This run uses the IHP SG13G2 PDK with a modified .lib file. The gates' delay, capacitance and power values were changed, so the results differ from those of the original IHP SG13G2. The other PDK files (.lef, .gds, wire RC) are unchanged.

### src/rtl/branch_queue_if.sv
// ----------------------------------------------------------------------------
// branch_queue_if
//   Bundles every branch_queue signal except clock and reset.
//   master : the environment side (decode, branch unit, commit, flush source)
//   slave  : the branch queue itself
//   Groups:
//     push_*   decode allocates a control-flow uop; push_bqid_o is the slot it gets
//     res_*    branch unit reports the actual outcome of a slot
//     commit   retire the head slot
//     flush    global flush, empties the queue
//     squash_* one-cycle misprediction redirect toward the front end
//     empty_o  queue holds no in-flight branches
// ----------------------------------------------------------------------------
interface branch_queue_if #(
    parameter int NR_ENTRIES = 8,
    parameter int ID_W       = 8,
    parameter int PC_W       = 64,
    parameter int BQID_W     = $clog2(NR_ENTRIES)
);
    logic              push_valid_i;
    logic              push_ready_o;
    logic [PC_W-1:0]   push_pc_i;
    logic [ID_W-1:0]   push_id_i;
    logic              push_bp_taken_i;
    logic [PC_W-1:0]   push_bp_pcnext_i;
    logic [BQID_W-1:0] push_bqid_o;

    logic              res_valid_i;
    logic [BQID_W-1:0] res_bqid_i;
    logic              res_taken_i;
    logic [PC_W-1:0]   res_target_i;

    logic              commit_valid_i;
    logic              flush_i;

    logic              squash_valid_o;
    logic [ID_W-1:0]   squash_id_o;
    logic [PC_W-1:0]   squash_pc_o;
    logic              empty_o;

    modport master (
        output push_valid_i, push_pc_i, push_id_i, push_bp_taken_i, push_bp_pcnext_i,
        output res_valid_i, res_bqid_i, res_taken_i, res_target_i,
        output commit_valid_i, flush_i,
        input  push_ready_o, push_bqid_o,
        input  squash_valid_o, squash_id_o, squash_pc_o, empty_o
    );

    modport slave (
        input  push_valid_i, push_pc_i, push_id_i, push_bp_taken_i, push_bp_pcnext_i,
        input  res_valid_i, res_bqid_i, res_taken_i, res_target_i,
        input  commit_valid_i, flush_i,
        output push_ready_o, push_bqid_o,
        output squash_valid_o, squash_id_o, squash_pc_o, empty_o
    );
endinterface

### src/rtl/branch_queue.sv
// ----------------------------------------------------------------------------
// branch_queue
//   Circular queue of in-flight control-flow uops, from decode allocation to
//   commit. Compares branch-unit outcomes against the recorded prediction and,
//   on a misprediction, truncates every younger entry and emits a one-cycle
//   squash (branch id + redirect PC) on the following cycle.
//   Ports:
//     clk   rising-edge clock
//     rstn  asynchronous active-low reset
//     bq    branch_queue_if.slave (push / resolve / commit / flush / squash)
// ----------------------------------------------------------------------------
module branch_queue #(
    parameter int NR_ENTRIES = 8,
    parameter int ID_W       = 8,
    parameter int PC_W       = 64,
    parameter int BQID_W     = $clog2(NR_ENTRIES)
) (
    input  logic           clk,
    input  logic           rstn,
    branch_queue_if.slave  bq
);
    typedef logic [ID_W-1:0] id_t;
    typedef logic [PC_W-1:0] pc_t;

    localparam int PTR_W = BQID_W + 1;

    // Pointers carry an extra wrap bit so full and empty are distinguishable.
    logic [PTR_W-1:0]  head_reg, head_next;
    logic [PTR_W-1:0]  tail_reg, tail_next;
    logic [BQID_W-1:0] head_idx, tail_idx;
    logic              full, empty;

    logic [NR_ENTRIES-1:0] valid_vec;
    logic [NR_ENTRIES-1:0] resolved_vec;
    pc_t                   pc_vec        [NR_ENTRIES];
    id_t                   id_vec        [NR_ENTRIES];
    logic [NR_ENTRIES-1:0] bp_taken_vec;
    pc_t                   bp_pcnext_vec [NR_ENTRIES];

    logic squash_valid_reg;
    id_t  squash_id_reg;
    pc_t  squash_pc_reg;

    logic              res_ok, mispredict, mis_fire;
    logic              push_fire, commit_fire;
    logic [BQID_W-1:0] res_dist;
    logic [PTR_W-1:0]  branch_ptr;
    pc_t               redirect_pc;

    assign head_idx = head_reg[BQID_W-1:0];
    assign tail_idx = tail_reg[BQID_W-1:0];
    assign empty    = (head_reg == tail_reg);
    assign full     = (head_idx == tail_idx) && (head_reg[BQID_W] != tail_reg[BQID_W]);

    assign bq.push_ready_o   = ~full;
    assign bq.push_bqid_o    = tail_idx;
    assign bq.empty_o        = empty;
    assign bq.squash_valid_o = squash_valid_reg;
    assign bq.squash_id_o    = squash_id_reg;
    assign bq.squash_pc_o    = squash_pc_reg;

    // A resolve only counts against a live entry that has not been resolved yet;
    // this also filters stale resolves for entries already truncated.
    assign res_ok = bq.res_valid_i && valid_vec[bq.res_bqid_i] && !resolved_vec[bq.res_bqid_i];

    assign mispredict = (bq.res_taken_i != bp_taken_vec[bq.res_bqid_i]) ||
                        (bq.res_taken_i && (bq.res_target_i != bp_pcnext_vec[bq.res_bqid_i]));

    assign redirect_pc = bq.res_taken_i ? bq.res_target_i : (pc_vec[bq.res_bqid_i] + pc_t'(4));

    // Flush outranks everything, including cancelling the squash it would raise.
    assign mis_fire    = res_ok && mispredict && !bq.flush_i;
    assign commit_fire = bq.commit_valid_i && !empty && !bq.flush_i;
    // Pushes are younger than any branch mispredicting now, and decode is being
    // squashed while the pulse is out, so both cases drop the push.
    assign push_fire   = bq.push_valid_i && !full && !squash_valid_reg && !mis_fire && !bq.flush_i;

    // Age of the resolving entry relative to the head; index arithmetic wraps
    // naturally because the depth is a power of two. Rebuilding the full pointer
    // from head keeps the wrap bit of the truncated tail consistent.
    assign res_dist   = bq.res_bqid_i - head_idx;
    assign branch_ptr = head_reg + {1'b0, res_dist};

    always_comb begin
        head_next = head_reg;
        tail_next = tail_reg;
        if (bq.flush_i) begin
            head_next = '0;
            tail_next = '0;
        end else begin
            if (commit_fire) begin
                head_next = head_reg + PTR_W'(1);
            end
            if (mis_fire) begin
                tail_next = branch_ptr + PTR_W'(1);
            end else if (push_fire) begin
                tail_next = tail_reg + PTR_W'(1);
            end
        end
    end

    always_ff @(posedge clk or negedge rstn) begin
        if (!rstn) begin
            head_reg <= '0;
            tail_reg <= '0;
        end else begin
            head_reg <= head_next;
            tail_reg <= tail_next;
        end
    end

    for (genvar gi = 0; gi < NR_ENTRIES; gi++) begin : g_entry
        logic [BQID_W-1:0] age;
        logic              hit_push, hit_commit, hit_res, kill;
        logic              valid_reg, resolved_reg, bp_taken_reg;
        pc_t               pc_reg, bp_pcnext_reg;
        id_t               id_reg;

        assign age        = BQID_W'(gi) - head_idx;
        assign kill       = mis_fire && (age > res_dist);
        assign hit_push   = push_fire && (tail_idx == BQID_W'(gi));
        assign hit_commit = commit_fire && (head_idx == BQID_W'(gi));
        assign hit_res    = res_ok && !bq.flush_i && (bq.res_bqid_i == BQID_W'(gi));

        always_ff @(posedge clk or negedge rstn) begin
            if (!rstn) begin
                valid_reg     <= 1'b0;
                resolved_reg  <= 1'b0;
                bp_taken_reg  <= 1'b0;
                pc_reg        <= '0;
                bp_pcnext_reg <= '0;
                id_reg        <= '0;
            end else if (bq.flush_i) begin
                valid_reg    <= 1'b0;
                resolved_reg <= 1'b0;
            end else if (hit_push) begin
                valid_reg     <= 1'b1;
                resolved_reg  <= 1'b0;
                bp_taken_reg  <= bq.push_bp_taken_i;
                pc_reg        <= bq.push_pc_i;
                bp_pcnext_reg <= bq.push_bp_pcnext_i;
                id_reg        <= bq.push_id_i;
            end else begin
                if (kill || hit_commit) begin
                    valid_reg <= 1'b0;
                end
                if (hit_res) begin
                    resolved_reg <= 1'b1;
                end
            end
        end

        assign valid_vec[gi]     = valid_reg;
        assign resolved_vec[gi]  = resolved_reg;
        assign bp_taken_vec[gi]  = bp_taken_reg;
        assign pc_vec[gi]        = pc_reg;
        assign bp_pcnext_vec[gi] = bp_pcnext_reg;
        assign id_vec[gi]        = id_reg;
    end

    always_ff @(posedge clk or negedge rstn) begin
        if (!rstn) begin
            squash_valid_reg <= 1'b0;
            squash_id_reg    <= '0;
            squash_pc_reg    <= '0;
        end else begin
            squash_valid_reg <= mis_fire;
            if (mis_fire) begin
                squash_id_reg <= id_vec[bq.res_bqid_i];
                squash_pc_reg <= redirect_pc;
            end
        end
    end

    // Commit may only retire a head that is resolved, or being resolved now.
    commit_head_resolved: assert property (@(posedge clk) disable iff (!rstn)
        (bq.commit_valid_i && !bq.flush_i) |->
            (!empty && (resolved_vec[head_idx] || (res_ok && (bq.res_bqid_i == head_idx)))));

endmodule

### src/flat_wrapper.sv
// flat-port wrapper written by rule: the top's interface ports become plain ports
module branch_queue_flat 
#(
    parameter int NR_ENTRIES = 8,
    parameter int ID_W       = 8,
    parameter int PC_W       = 64,
    parameter int BQID_W     = $clog2(NR_ENTRIES)
)
  (clk, rstn, bq_push_valid_i, bq_push_pc_i, bq_push_id_i, bq_push_bp_taken_i, bq_push_bp_pcnext_i, bq_res_valid_i, bq_res_bqid_i, bq_res_taken_i, bq_res_target_i, bq_commit_valid_i, bq_flush_i, bq_push_ready_o, bq_push_bqid_o, bq_squash_valid_o, bq_squash_id_o, bq_squash_pc_o, bq_empty_o);
  branch_queue_if #(.NR_ENTRIES(NR_ENTRIES), .ID_W(ID_W), .PC_W(PC_W), .BQID_W(BQID_W)) bq_i ();
  input  logic clk;
  input  logic rstn;
  input wire logic [$bits(bq_i.push_valid_i)-1:0] bq_push_valid_i;
  input wire logic [$bits(bq_i.push_pc_i)-1:0] bq_push_pc_i;
  input wire logic [$bits(bq_i.push_id_i)-1:0] bq_push_id_i;
  input wire logic [$bits(bq_i.push_bp_taken_i)-1:0] bq_push_bp_taken_i;
  input wire logic [$bits(bq_i.push_bp_pcnext_i)-1:0] bq_push_bp_pcnext_i;
  input wire logic [$bits(bq_i.res_valid_i)-1:0] bq_res_valid_i;
  input wire logic [$bits(bq_i.res_bqid_i)-1:0] bq_res_bqid_i;
  input wire logic [$bits(bq_i.res_taken_i)-1:0] bq_res_taken_i;
  input wire logic [$bits(bq_i.res_target_i)-1:0] bq_res_target_i;
  input wire logic [$bits(bq_i.commit_valid_i)-1:0] bq_commit_valid_i;
  input wire logic [$bits(bq_i.flush_i)-1:0] bq_flush_i;
  output wire logic [$bits(bq_i.push_ready_o)-1:0] bq_push_ready_o;
  output wire logic [$bits(bq_i.push_bqid_o)-1:0] bq_push_bqid_o;
  output wire logic [$bits(bq_i.squash_valid_o)-1:0] bq_squash_valid_o;
  output wire logic [$bits(bq_i.squash_id_o)-1:0] bq_squash_id_o;
  output wire logic [$bits(bq_i.squash_pc_o)-1:0] bq_squash_pc_o;
  output wire logic [$bits(bq_i.empty_o)-1:0] bq_empty_o;
  assign bq_i.push_valid_i = bq_push_valid_i;
  assign bq_i.push_pc_i = bq_push_pc_i;
  assign bq_i.push_id_i = bq_push_id_i;
  assign bq_i.push_bp_taken_i = bq_push_bp_taken_i;
  assign bq_i.push_bp_pcnext_i = bq_push_bp_pcnext_i;
  assign bq_i.res_valid_i = bq_res_valid_i;
  assign bq_i.res_bqid_i = bq_res_bqid_i;
  assign bq_i.res_taken_i = bq_res_taken_i;
  assign bq_i.res_target_i = bq_res_target_i;
  assign bq_i.commit_valid_i = bq_commit_valid_i;
  assign bq_i.flush_i = bq_flush_i;
  assign bq_push_ready_o = bq_i.push_ready_o;
  assign bq_push_bqid_o = bq_i.push_bqid_o;
  assign bq_squash_valid_o = bq_i.squash_valid_o;
  assign bq_squash_id_o = bq_i.squash_id_o;
  assign bq_squash_pc_o = bq_i.squash_pc_o;
  assign bq_empty_o = bq_i.empty_o;
  branch_queue #(.NR_ENTRIES(NR_ENTRIES), .ID_W(ID_W), .PC_W(PC_W), .BQID_W(BQID_W)) u_core (.clk(clk), .rstn(rstn), .bq(bq_i));
endmodule
### config.mk
export PLATFORM = ihp-sg13g2
export DESIGN_NAME = branch_queue_flat
export DESIGN_NICKNAME = d
export VERILOG_FILES = /design/src/rtl/branch_queue_if.sv /design/src/rtl/branch_queue.sv /design/src/flat_wrapper.sv
export SDC_FILE = /design/constraint.sdc
export NUM_CORES = 2
export LEC_CHECK = 0
export ABC_AREA = 1
export ABC_CLOCK_PERIOD_IN_PS = 2400
export BUFFER_PORTS_ARGS = -buffer_cell sg13g2_buf_2
export CAP_MARGIN = 15
export CORE_ASPECT_RATIO = 0.6
export CORE_MARGIN = 25
export CORE_UTILIZATION = 40
export DETAILED_ROUTE_END_ITERATION = 16
export GPL_ROUTABILITY_DRIVEN = 0
export LIB_FILES = /design/modified/sg13g2_stdcell_typ_1p20V_25C.lib
export PLACE_DENSITY_LB_ADDON = 0.15
export SLEW_MARGIN = 20
export SYNTH_ARGS = -nofsm -noshare
export SYNTH_HDL_FRONTEND = slang
export SYNTH_SLANG_ARGS = --single-unit
### constraint.sdc
create_clock -name clk -period 2.4 [get_ports clk]
set_input_delay 0.24 -clock clk [delete_from_list [all_inputs] [get_ports clk]]
set_output_delay 0.24 -clock clk [all_outputs]
set_load 0.01 [all_outputs]
### ihp-sg13g2_excerpts/config.mk
# From ihp-sg13g2/config.mk (excerpt)
# A value set with ?= is a default, which the design's own settings replace.
export DONT_USE_CELLS += \
sg13g2_lgcp_1 \
sg13g2_sighold \
sg13g2_slgcp_1 \
sg13g2_dfrbp_2
export MIN_ROUTING_LAYER    ?= Metal2
export MAX_ROUTING_LAYER    ?= Metal5
### ihp-sg13g2_excerpts/tech.lef
# From ihp-sg13g2/lef/sg13g2_tech.lef (excerpt)
LAYER Metal1
  TYPE ROUTING ;
  DIRECTION HORIZONTAL ;
  PITCH 0.42 ;
  WIDTH 0.16 ;
END Metal1
LAYER Metal2
  TYPE ROUTING ;
  DIRECTION VERTICAL ;
  PITCH 0.48 ;
  WIDTH 0.20 ;
END Metal2
LAYER Metal3
  TYPE ROUTING ;
  DIRECTION HORIZONTAL ;
  PITCH 0.42 ;
  WIDTH 0.20 ;
END Metal3
LAYER Metal4
  TYPE ROUTING ;
  DIRECTION VERTICAL ;
  PITCH 0.48 ;
  WIDTH 0.20 ;
END Metal4
LAYER Metal5
  TYPE ROUTING ;
  DIRECTION HORIZONTAL ;
  PITCH 0.42 ;
  WIDTH 0.20 ;
END Metal5
# From ihp-sg13g2/lef/sg13g2_stdcell.lef (excerpt)
SITE CoreSite
  CLASS CORE ;
  SIZE 0.48 BY 3.78 ;
END CoreSite
### ihp-sg13g2_excerpts/setRC.tcl
# From ihp-sg13g2/setRC.tcl (excerpt)
# Resistance in kohm and capacitance in pF, per um of wire. Final timing uses extracted values instead.
set_layer_rc -layer Metal2 -resistance 2.53519E-03 -capacitance 1.69121E-04
set_layer_rc -layer Metal3 -resistance 1.54329E-03 -capacitance 1.82832E-04
set_layer_rc -layer Metal4 -resistance 6.31424E-04 -capacitance 1.66454E-04
set_layer_rc -layer Metal5 -resistance 6.84051E-04 -capacitance 8.57431E-05
set_wire_rc -signal -resistance 2.07259E-03 -capacitance 1.73072E-04
set_wire_rc -clock -resistance 2.48603E-03 -capacitance 1.44812E-04
### ihp-sg13g2_excerpts/modified/cells.lib
/* modified .lib (not the original values) */
/* An excerpt, not the whole library; the values are the modified ones that the flow read. Cells:
   for some kinds of gate, the type with the most instances after synthesis. It also covers part of
   the worst setup path after synthesis. Delay tables are given for some arcs of that path, cut to
   the rows and columns near its slews and loads. The other tables are samples, cut to their first
   index points. Everything else is left out. */
/* /design/modified/sg13g2_stdcell_typ_1p20V_25C.lib (modified) */
library (sg13g2_stdcell_typ_1p20V_25C) {
  delay_model : table_lookup;
  capacitive_load_unit (1,pf);
  leakage_power_unit : "1pW";
  time_unit : "1ns";
  voltage_unit : "1V";
  nom_voltage : 1.2;
  power_lut_template (POWER_7x7ds1) {
    variable_1 : input_transition_time;
    variable_2 : total_output_net_capacitance;
  }
  lu_table_template (TIMING_DELAY_7x7ds1) {
    variable_1 : input_net_transition;
    variable_2 : total_output_net_capacitance;
  }
  power_lut_template (passive_POWER_7x1ds1) {
    variable_1 : input_transition_time;
  }
  cell (sg13g2_a21oi_1) {
    area : 9.072;
    cell_leakage_power : 151.11;
    pin (Y) {
      direction : "output";
      function : "!((A1*A2)+B1)";
      max_capacitance : 0.3;
      timing () {
        related_pin : "A2";
        timing_sense : negative_unate;
        timing_type : combinational;
        cell_fall (TIMING_DELAY_7x7ds1) {
          index_1 ("0.0186, 0.0966");
          index_2 ("0.001, 0.0234");
          values ( \
            "0.0332321, 0.105065", \
            "0.0551192, 0.133443" \
          );
        }
      }
      internal_power () {
        related_pin : "B1";
        rise_power (POWER_7x7ds1) {
          index_1 ("0.0186, 0.0966, 0.174");
          index_2 ("0.001, 0.0234, 0.039");
          values ( \
            "0.00425523, 0.00510423, 0.00502591", \
            "0.00414244, 0.00463202, 0.00472315", \
            "0.00443464, 0.00448677, 0.00459967" \
          );
        }
      }
    }
    pin (A1) {
      direction : "input";
      capacitance : 0.00440032;
    }
    pin (A2) {
      direction : "input";
      capacitance : 0.00445226;
    }
    pin (B1) {
      direction : "input";
      capacitance : 0.0042023;
    }
  }
  cell (sg13g2_and2_1) {
    area : 9.072;
    cell_leakage_power : 304.118;
    pin (X) {
      direction : "output";
      function : "(A*B)";
      max_capacitance : 0.3;
      timing () {
        related_pin : "A";
        timing_sense : positive_unate;
        timing_type : combinational;
        cell_rise (TIMING_DELAY_7x7ds1) {
          index_1 ("0.0186, 0.0966");
          index_2 ("0.001, 0.0234, 0.039");
          values ( \
            "0.0755791, 0.153993, 0.203815", \
            "0.112275, 0.191799, 0.241534" \
          );
        }
      }
    }
    pin (A) {
      direction : "input";
      capacitance : 0.00366129;
    }
    pin (B) {
      direction : "input";
      capacitance : 0.00365201;
    }
  }
  cell (sg13g2_buf_4) {
    area : 14.5152;
    cell_leakage_power : 867;
    pin (X) {
      direction : "output";
      function : "A";
      max_capacitance : 1.2;
      timing () {
        related_pin : "A";
        timing_sense : positive_unate;
        timing_type : combinational;
        cell_fall (TIMING_DELAY_7x7ds1) {
          index_1 ("0.0186, 0.0966, 0.174");
          index_2 ("0.001, 0.0936");
          values ( \
            "0.0618202, 0.12538", \
            "0.0988466, 0.163404", \
            "0.12328, 0.189903" \
          );
        }
      }
    }
    pin (A) {
      direction : "input";
      capacitance : 0.00355406;
    }
  }
  cell (sg13g2_dfrbpq_1) {
    area : 48.9888;
    cell_leakage_power : 1184.4;
    pin (Q) {
      direction : "output";
      function : "IQ";
      max_capacitance : 0.3;
      timing () {
        related_pin : "CLK";
        timing_sense : non_unate;
        timing_type : rising_edge;
        cell_rise (TIMING_DELAY_7x7ds1) {
          index_1 ("0.0186, 0.0966, 0.174");
          index_2 ("0.001, 0.0234, 0.039");
          values ( \
            "0.137555, 0.194969, 0.233087", \
            "0.170617, 0.228538, 0.266758", \
            "0.193206, 0.25102, 0.28923" \
          );
        }
      }
    }
    pin (CLK) {
      direction : "input";
      capacitance : 0.00337901;
      internal_power () {
        rise_power (passive_POWER_7x1ds1) {
          index_1 ("0.0186, 0.0966");
          values ( \
            "0.0157969, 0.0152445" \
          );
        }
      }
    }
    pin (D) {
      direction : "input";
      capacitance : 0.00173194;
    }
    pin (RESET_B) {
      direction : "input";
      capacitance : 0.00620573;
    }
    ff (IQ,IQN) {
      clear : "RESET_B'";
      clocked_on : "CLK";
      next_state : "D";
    }
  }
  cell (sg13g2_inv_1) {
    area : 5.4432;
    cell_leakage_power : 85.0543;
    pin (Y) {
      direction : "output";
      function : "!(A)";
      max_capacitance : 0.3;
      timing () {
        related_pin : "A";
        timing_sense : negative_unate;
        timing_type : combinational;
        cell_fall (TIMING_DELAY_7x7ds1) {
          index_1 ("0.0186, 0.0966");
          index_2 ("0.001, 0.0234");
          values ( \
            "0.0127256, 0.0461748", \
            "0.0253979, 0.075424" \
          );
        }
      }
    }
    pin (A) {
      direction : "input";
      capacitance : 0.00355564;
    }
  }
  cell (sg13g2_nand2_1) {
    area : 7.2576;
    cell_leakage_power : 206.364;
    pin (Y) {
      direction : "output";
      function : "!(A*B)";
      max_capacitance : 0.3;
      timing () {
        related_pin : "A";
        timing_sense : negative_unate;
        timing_type : combinational;
        cell_fall (TIMING_DELAY_7x7ds1) {
          index_1 ("0.0186, 0.0966");
          index_2 ("0.001, 0.0234, 0.039");
          values ( \
            "0.0283403, 0.116693, 0.17661", \
            "0.0497553, 0.155663, 0.216366" \
          );
        }
      }
    }
    pin (A) {
      direction : "input";
      capacitance : 0.00401144;
    }
    pin (B) {
      direction : "input";
      capacitance : 0.00413959;
    }
  }
  cell (sg13g2_nor2_1) {
    area : 7.2576;
    cell_leakage_power : 134.336;
    pin (Y) {
      direction : "output";
      function : "!(A+B)";
      max_capacitance : 0.3;
      timing () {
        related_pin : "B";
        timing_sense : negative_unate;
        timing_type : combinational;
        cell_fall (TIMING_DELAY_7x7ds1) {
          index_1 ("0.0186, 0.0966");
          index_2 ("0.001, 0.0234");
          values ( \
            "0.0149183, 0.0501436", \
            "0.0293736, 0.0814511" \
          );
        }
      }
      internal_power () {
        related_pin : "B";
        rise_power (POWER_7x7ds1) {
          index_1 ("0.0186, 0.0966, 0.174");
          index_2 ("0.001, 0.0234, 0.039");
          values ( \
            "0.00364995, 0.00433264, 0.00433673", \
            "0.00351364, 0.00391876, 0.00397679", \
            "0.00376543, 0.00388261, 0.00391372" \
          );
        }
      }
    }
    pin (A) {
      direction : "input";
      capacitance : 0.00310149;
    }
    pin (B) {
      direction : "input";
      capacitance : 0.00297744;
    }
  }
  cell (sg13g2_o21ai_1) {
    area : 9.072;
    cell_leakage_power : 310.268;
    pin (Y) {
      direction : "output";
      function : "!((A1+A2)*B1)";
      max_capacitance : 0.3;
      timing () {
        related_pin : "A1";
        timing_sense : negative_unate;
        timing_type : combinational;
        cell_rise (TIMING_DELAY_7x7ds1) {
          index_1 ("0.0186, 0.0966, 0.174");
          index_2 ("0.001, 0.0234");
          values ( \
            "0.0407733, 0.136412", \
            "0.0581625, 0.15618", \
            "0.0694692, 0.173097" \
          );
        }
      }
    }
    pin (A1) {
      direction : "input";
      capacitance : 0.00438302;
    }
    pin (A2) {
      direction : "input";
      capacitance : 0.00434278;
    }
    pin (B1) {
      direction : "input";
      capacitance : 0.00417252;
    }
  }
  cell (sg13g2_or3_1) {
    area : 12.7008;
    cell_leakage_power : 199.954;
    pin (X) {
      direction : "output";
      function : "(A+B+C)";
      max_capacitance : 0.3;
      timing () {
        related_pin : "A";
        timing_sense : positive_unate;
        timing_type : combinational;
        cell_rise (TIMING_DELAY_7x7ds1) {
          index_1 ("0.0186, 0.0966, 0.174");
          index_2 ("0.001, 0.0234");
          values ( \
            "0.0509996, 0.104436", \
            "0.0832992, 0.137047", \
            "0.105259, 0.159869" \
          );
        }
      }
    }
    pin (A) {
      direction : "input";
      capacitance : 0.00352815;
    }
    pin (B) {
      direction : "input";
      capacitance : 0.00343758;
    }
    pin (C) {
      direction : "input";
      capacitance : 0.00326819;
    }
  }
  cell (sg13g2_xnor2_1) {
    area : 14.5152;
    cell_leakage_power : 270.726;
    pin (Y) {
      direction : "output";
      function : "!(A^B)";
      max_capacitance : 0.3;
      timing () {
        related_pin : "A";
        timing_sense : non_unate;
        timing_type : combinational;
        cell_rise (TIMING_DELAY_7x7ds1) {
          index_1 ("0.0186, 0.0966");
          index_2 ("0.001, 0.0234, 0.039");
          values ( \
            "0.0489565, 0.167773, 0.248712", \
            "0.073744, 0.196725, 0.277991" \
          );
        }
      }
    }
    pin (A) {
      direction : "input";
      capacitance : 0.0075332;
    }
    pin (B) {
      direction : "input";
      capacitance : 0.00681834;
    }
  }
}
Results with the modified .lib:
The excerpt's cells in the synthesized netlist
- cells by type (cell ; number ; area of all instances (sq um)):
    a21oi_1 ; 1321 ; 11984.1
    nor2_1 ; 1302 ; 9449.4
    dfrbpq_1 ; 1193 ; 58443.6
    inv_1 ; 394 ; 2144.6
    buf_4 ; 204 ; 2961.1
    nand2_1 ; 151 ; 1095.9
    o21ai_1 ; 111 ; 1007.0
    and2_1 ; 53 ; 480.8
    xnor2_1 ; 40 ; 580.6
    or3_1 ; 1 ; 12.7
    types not in the excerpt (27) ; 1191 ; 15362.1
    total ; 5961 ; 103522.0

Worst setup path after synthesis, arc by arc
No wires, ideal clock.
- path type: input to register
- input arrival: 0.2400 ns
- arcs (cell ; timing arc ; transitions ; input slew (ns) ; load (pF) ; cell delay (ns)):
    buf_8 ; A -> X ; fall -> fall ; 0.0000 ; 0.0457 ; 0.0691
    inv_4 ; A -> Y ; fall -> rise ; 0.0316 ; 0.0181 ; 0.0208
    nor2_2 ; B -> Y ; rise -> fall ; 0.0181 ; 0.0081 ; 0.0193
    buf_8 ; A -> X ; fall -> fall ; 0.0173 ; 0.0472 ; 0.0779
    buf_16 ; A -> X ; fall -> fall ; 0.0327 ; 0.0513 ; 0.0780
    buf_4 ; A -> X ; fall -> fall ; 0.0257 ; 0.0503 ; 0.0990
    buf_8 ; A -> X ; fall -> fall ; 0.0518 ; 0.0516 ; 0.0959
    buf_8 ; A -> X ; fall -> fall ; 0.0353 ; 0.0434 ; 0.0851
    a221oi_1 ; B2 -> Y ; fall -> rise ; 0.0318 ; 0.0045 ; 0.1090
    a22oi_1 ; A1 -> Y ; rise -> fall ; 0.0958 ; 0.0078 ; 0.0819
    a221oi_1 ; A2 -> Y ; fall -> rise ; 0.0625 ; 0.0043 ; 0.1258
    nand4_1 ; D -> Y ; rise -> fall ; 0.0943 ; 0.0028 ; 0.1152
    [... 2 more ...] ; n/a ; n/a ; n/a ; n/a ; n/a
    nor3_1 ; C -> Y ; fall -> rise ; 0.0372 ; 0.0030 ; 0.0540
    nor2_1 ; B -> Y ; rise -> fall ; 0.0549 ; 0.0034 ; 0.0263
    buf_4 ; A -> X ; fall -> fall ; 0.0177 ; 0.0272 ; 0.0794
    inv_1 ; A -> Y ; fall -> rise ; 0.0350 ; 0.0088 ; 0.0312
    nand2_1 ; A -> Y ; rise -> fall ; 0.0297 ; 0.0087 ; 0.0624
    nor3_1 ; C -> Y ; fall -> rise ; 0.0646 ; 0.0036 ; 0.0636
    inv_1 ; A -> Y ; rise -> fall ; 0.0622 ; 0.0116 ; 0.0400
    nor2_1 ; B -> Y ; fall -> rise ; 0.0314 ; 0.0037 ; 0.0377
    buf_4 ; A -> X ; rise -> rise ; 0.0350 ; 0.0339 ; 0.1055
    buf_4 ; A -> X ; rise -> rise ; 0.0504 ; 0.0585 ; 0.1338
    buf_8 ; A -> X ; rise -> rise ; 0.0736 ; 0.0452 ; 0.0990
    a21oi_1 ; A2 -> Y ; rise -> fall ; 0.0376 ; 0.0017 ; 0.0410
- arrival: 2.1447 ns
- required time: 2.2920 ns
- path slack: 0.1473 ns

Results with the modified .lib:
==> summary.txt <==
Synth
  • Yosys reg bits: 1,193
  • Simple-gate share of the synthesized area: 14.5%
  • XOR/XNOR Fraction of Synth Area: 0.757%
  • Syn_nets: 6,172
  • Post-synthesis compound-gate area fraction: 18.7%
  • Largest family of logic cells by synthesized area: compound AO/OA/AOI/OAI gates
  • Synth area leaders: dfrbpq_1 (56%), a21oi_1 (12%), nor2_1 (9.1%)
  • Yosys top cell by area: dfrbpq_1
  • Mapped Cells: 5,961
  • Post-synthesis mux area share: 0%
  • Most used DFF post-synth: dfrbpq_1
  • Syn avg cell area: 17.4 um2
  • Synthesized cell area: 104,000 um2
  • YS warnings: 1
  • Register area share after synthesis: 56.5%
  • Top cell type's share of synthesized area: 56.5%
  • Post-synthesis cell type count: 37

Pwr
  • Switch Pwr: 17,000 uW
  • Clock power frac: 25.0%
  • Internal Pwr Total: 79,400 uW
  • Pleak: 21.6 uW
  • Comb power frac: 16.4%
  • PD cells: 703 nW/um2
  • Flop pwr share: 58.6%
  • Sw Ratio: 17.6%
  • Maximum vdd drop: 0.0556 V
  • Total power: 96,300 uW

Layout
  • Synth-to-Final Area Change: 32.3%
  • Non-Filler Instances: 7,683
  • Share of cells above drive strength 1: 22.3%
  • Most frequent cells in the layout: a21oi_1 (1,218), dfrbpq_1 (1,192), nor2_1 (1,017), buf_1 (784), buf_2 (458)
  • Most common cell after layout, fill and taps aside: a21oi_1
  • Post-layout net count: 7,883

Clock network
  • H-Tree Depth: 5
  • Clock slew at reported path FFs: 30 ps
  • CTS tree: done
  • TritonCTS Buffers: 199
  • CTS Buffer Depth: 4
  • Clk sinks: 1,193
  • Worst-skew pair later-pin latency: 440 ps
  • Clock root buffer: buf_16

GRT
  • Vias in the first global route: 52,605
  • Grt ovf: 0
  • First-pass GRT wire length: 428,000 um
  • Largest net degree at the start of global routing: 17
  • GRT Total Usage: 11.9%
  • Initial antenna violation count: 2

Worst setup path
  • Delay-heaviest family, CP: simple AND/OR/NAND/NOR gates
  • Crit path buf inv count: 15
  • Max stage delay cell, worst path: nand4_1
  • Max incr delay on CP: 280 ps
  • Max FO, Critical Path: 7
  • CP Data Required Time: 2730 ps
  • CP Capture Type: flop
  • Kind of critical path: input port to flop
  • Most used cell, CP: buf_16
  • WP data arrival: 3020 ps
  • CP startpoint kind: input port

STA
  • Highest clock rate: 370 MHz
  • Crit path time final: 2700 ps
  • Min Hold Slack: 97.0 ps
  • Worst Max-Slew Pin Slew: 348 ps
  • Worst Skew: 20.2 ps
  • Max-fanout violation count: 1
  • Final setup viols: 1,166
  • Relative slew slack: 86.1%
  • Fin. max-slew vios: 0
  • Final hold vios: 0
  • Fin crit share: 112%
  • Final worst setup slack: -299 ps
  • RSZ-0062 raised after global routing: true

Route
  • Final WL: 300,000 um
  • ANT nets after route: 0
  • # DRC: 0
  • Vias: 50,486
  • Pre-antenna DRT Iters: 5
  • Routed len/inst: 39.0 um
  • 1st-iter DRT viols: 2,909
  • Vias/cell: 6.57

Die
  • Starting density of the core: 40.5%
  • Row count: 103
  • Core Region: 255,000 um2
  • Die Wd: 707 um
  • Tapcells inserted: 0
  • Die ar.: 314,000 um2
  • # IOs: 289
  • Die height: 444 um

Placed design
  • Post-DP HPWL: 232,000 um
  • Input/output buffers: 288
  • Placed cells: 7,191

Run status
  • Failing checks: fanout limit, setup timing
  • Status: finished, violations left

Worst hold path
  • Class of the worst hold path: input port to flop

Flow run
  • Max-cap viol count: 0
[power by group through the flow]
stage / Combinational (uW) / Clock, uW / Sequential [uW]
global route: 17100 / 24800 / 56900
floorplan: 9330 / 0 / 55500
global placement: 13500 / 0 / 56400
finish: 15800 / 24100 / 56400
CTS: 14900 / 24000 / 56300
detailed placement: 13800 / 0 / 56400
[Yosys cell counts, types with 31 or more instances]
library cell  count
a221oi_1        173
dfrbpq_1       1193
and2_1           53
xnor2_1          40
nor2b_1         119
and3_1           50
o21ai_1         111
nor4_1           31
inv_1           394
a21oi_1        1321
buf_2            52
buf_8           143
a22oi_1         347
buf_4           204
buf_1            55
nor3_1           86
nand2_1         151
nor2_1         1302
[through the flow]
step,setup TNS (ps),utilization (%),setup slack (ps),cell area [um2]
after detailed placement,-1173110,45.0,-1350,115000
final,-205930,53.6,-299,137000
after CTS,-40720,51.9,-126,133000
after floorplan,0,-,147,104000
after global routing,-224680,53.6,-305,137000
after global placement,-1180110,45.0,-1240,115000
[final timing paths]
check / end / start / cells after the start / slack [ps]
hold / removal: u_core.g_entry[2].bp_pcnext_reg[4] / bq_push_bp_pcnext_i[4] / 3 / 100
setup reg to reg: u_core.g_entry[3].pc_reg[14] / u_core.g_entry[2].bp_pcnext_reg[60] / 26 / -150
max in group asynchronous: u_core.g_entry[6].bp_pcnext_reg[38] / rstn / 5 / 1240
setup / recovery: u_core.g_entry[3].pc_reg[14] / bq_res_bqid_i[1] / 32 / -300
hold reg to reg: u_core.bq.squash_pc_o[51] / u_core.bq.squash_pc_o[51] / 2 / 240
min in group asynchronous: u_core.g_entry[4].bp_pcnext_reg[15] / rstn / 2 / 380
[layout make-up]
type                            count  area [um2]
Fill cell                       13675      119000
Timing Repair Buffer             1975       29900
Antenna cell                        1        5.44
Clock inverter                      1        5.44
Sequential cell                  1193       58400
Clock buffer                      210        9530
Inverter                          403        2260
Multi-Input combinational cell   3900       36800
[cells by family (layout without fill, tap and decap cells)]
family          count (synthesis)  after routing
buf+inv                       868           2589
xor+xnor                       54             54
flops                        1193           1193
other cells                     0              1
simple gates                 1886           1886
compound gates               1960           1960
[repair_timing]
action / 4_1_cts / 5_1_grt
setup buffers: 90 / 68
hold buffers: 141 / 0
resized for setup: 544 / 467
endpoints found under the hold margin: 848 / 0
endpoints found under the setup margin: 1189 / 1184
pin swaps: 36 / 44
[worst reg2reg max path, stage by stage, from the launching register on]
cell and delay (ps):
dfrbpq_1 160, nand2_1 60, and4_2 180, o21ai_1 90, buf_8 90, nand4_1 210
buf_2 160, nor4_2 100, nand4_1 100, nor4_1 100, nand2b_1 90, nor3_2 170
nor2_2 60, inv_2 30, nand2_2 60, nor3_2 80, inv_2 50, buf_1 70
nor2_2 60, buf_8 100, buf_8 80, buf_16 70, buf_16 80, buf_16 70
buf_8 70, nor2_2 20, a21oi_1 50
[layer usage]
metal | wire [um] | up-vias | global-route usage (%)
Metal2 | 136000 | 24502 | 25.0
Metal3 | 153000 | 1117 | 22.3
Metal5 | 274 | - | 0
Metal4 | 10900 | 27 | 0.435
Metal1 | - | 24840 | -
(Power assumes the default switching activity.)
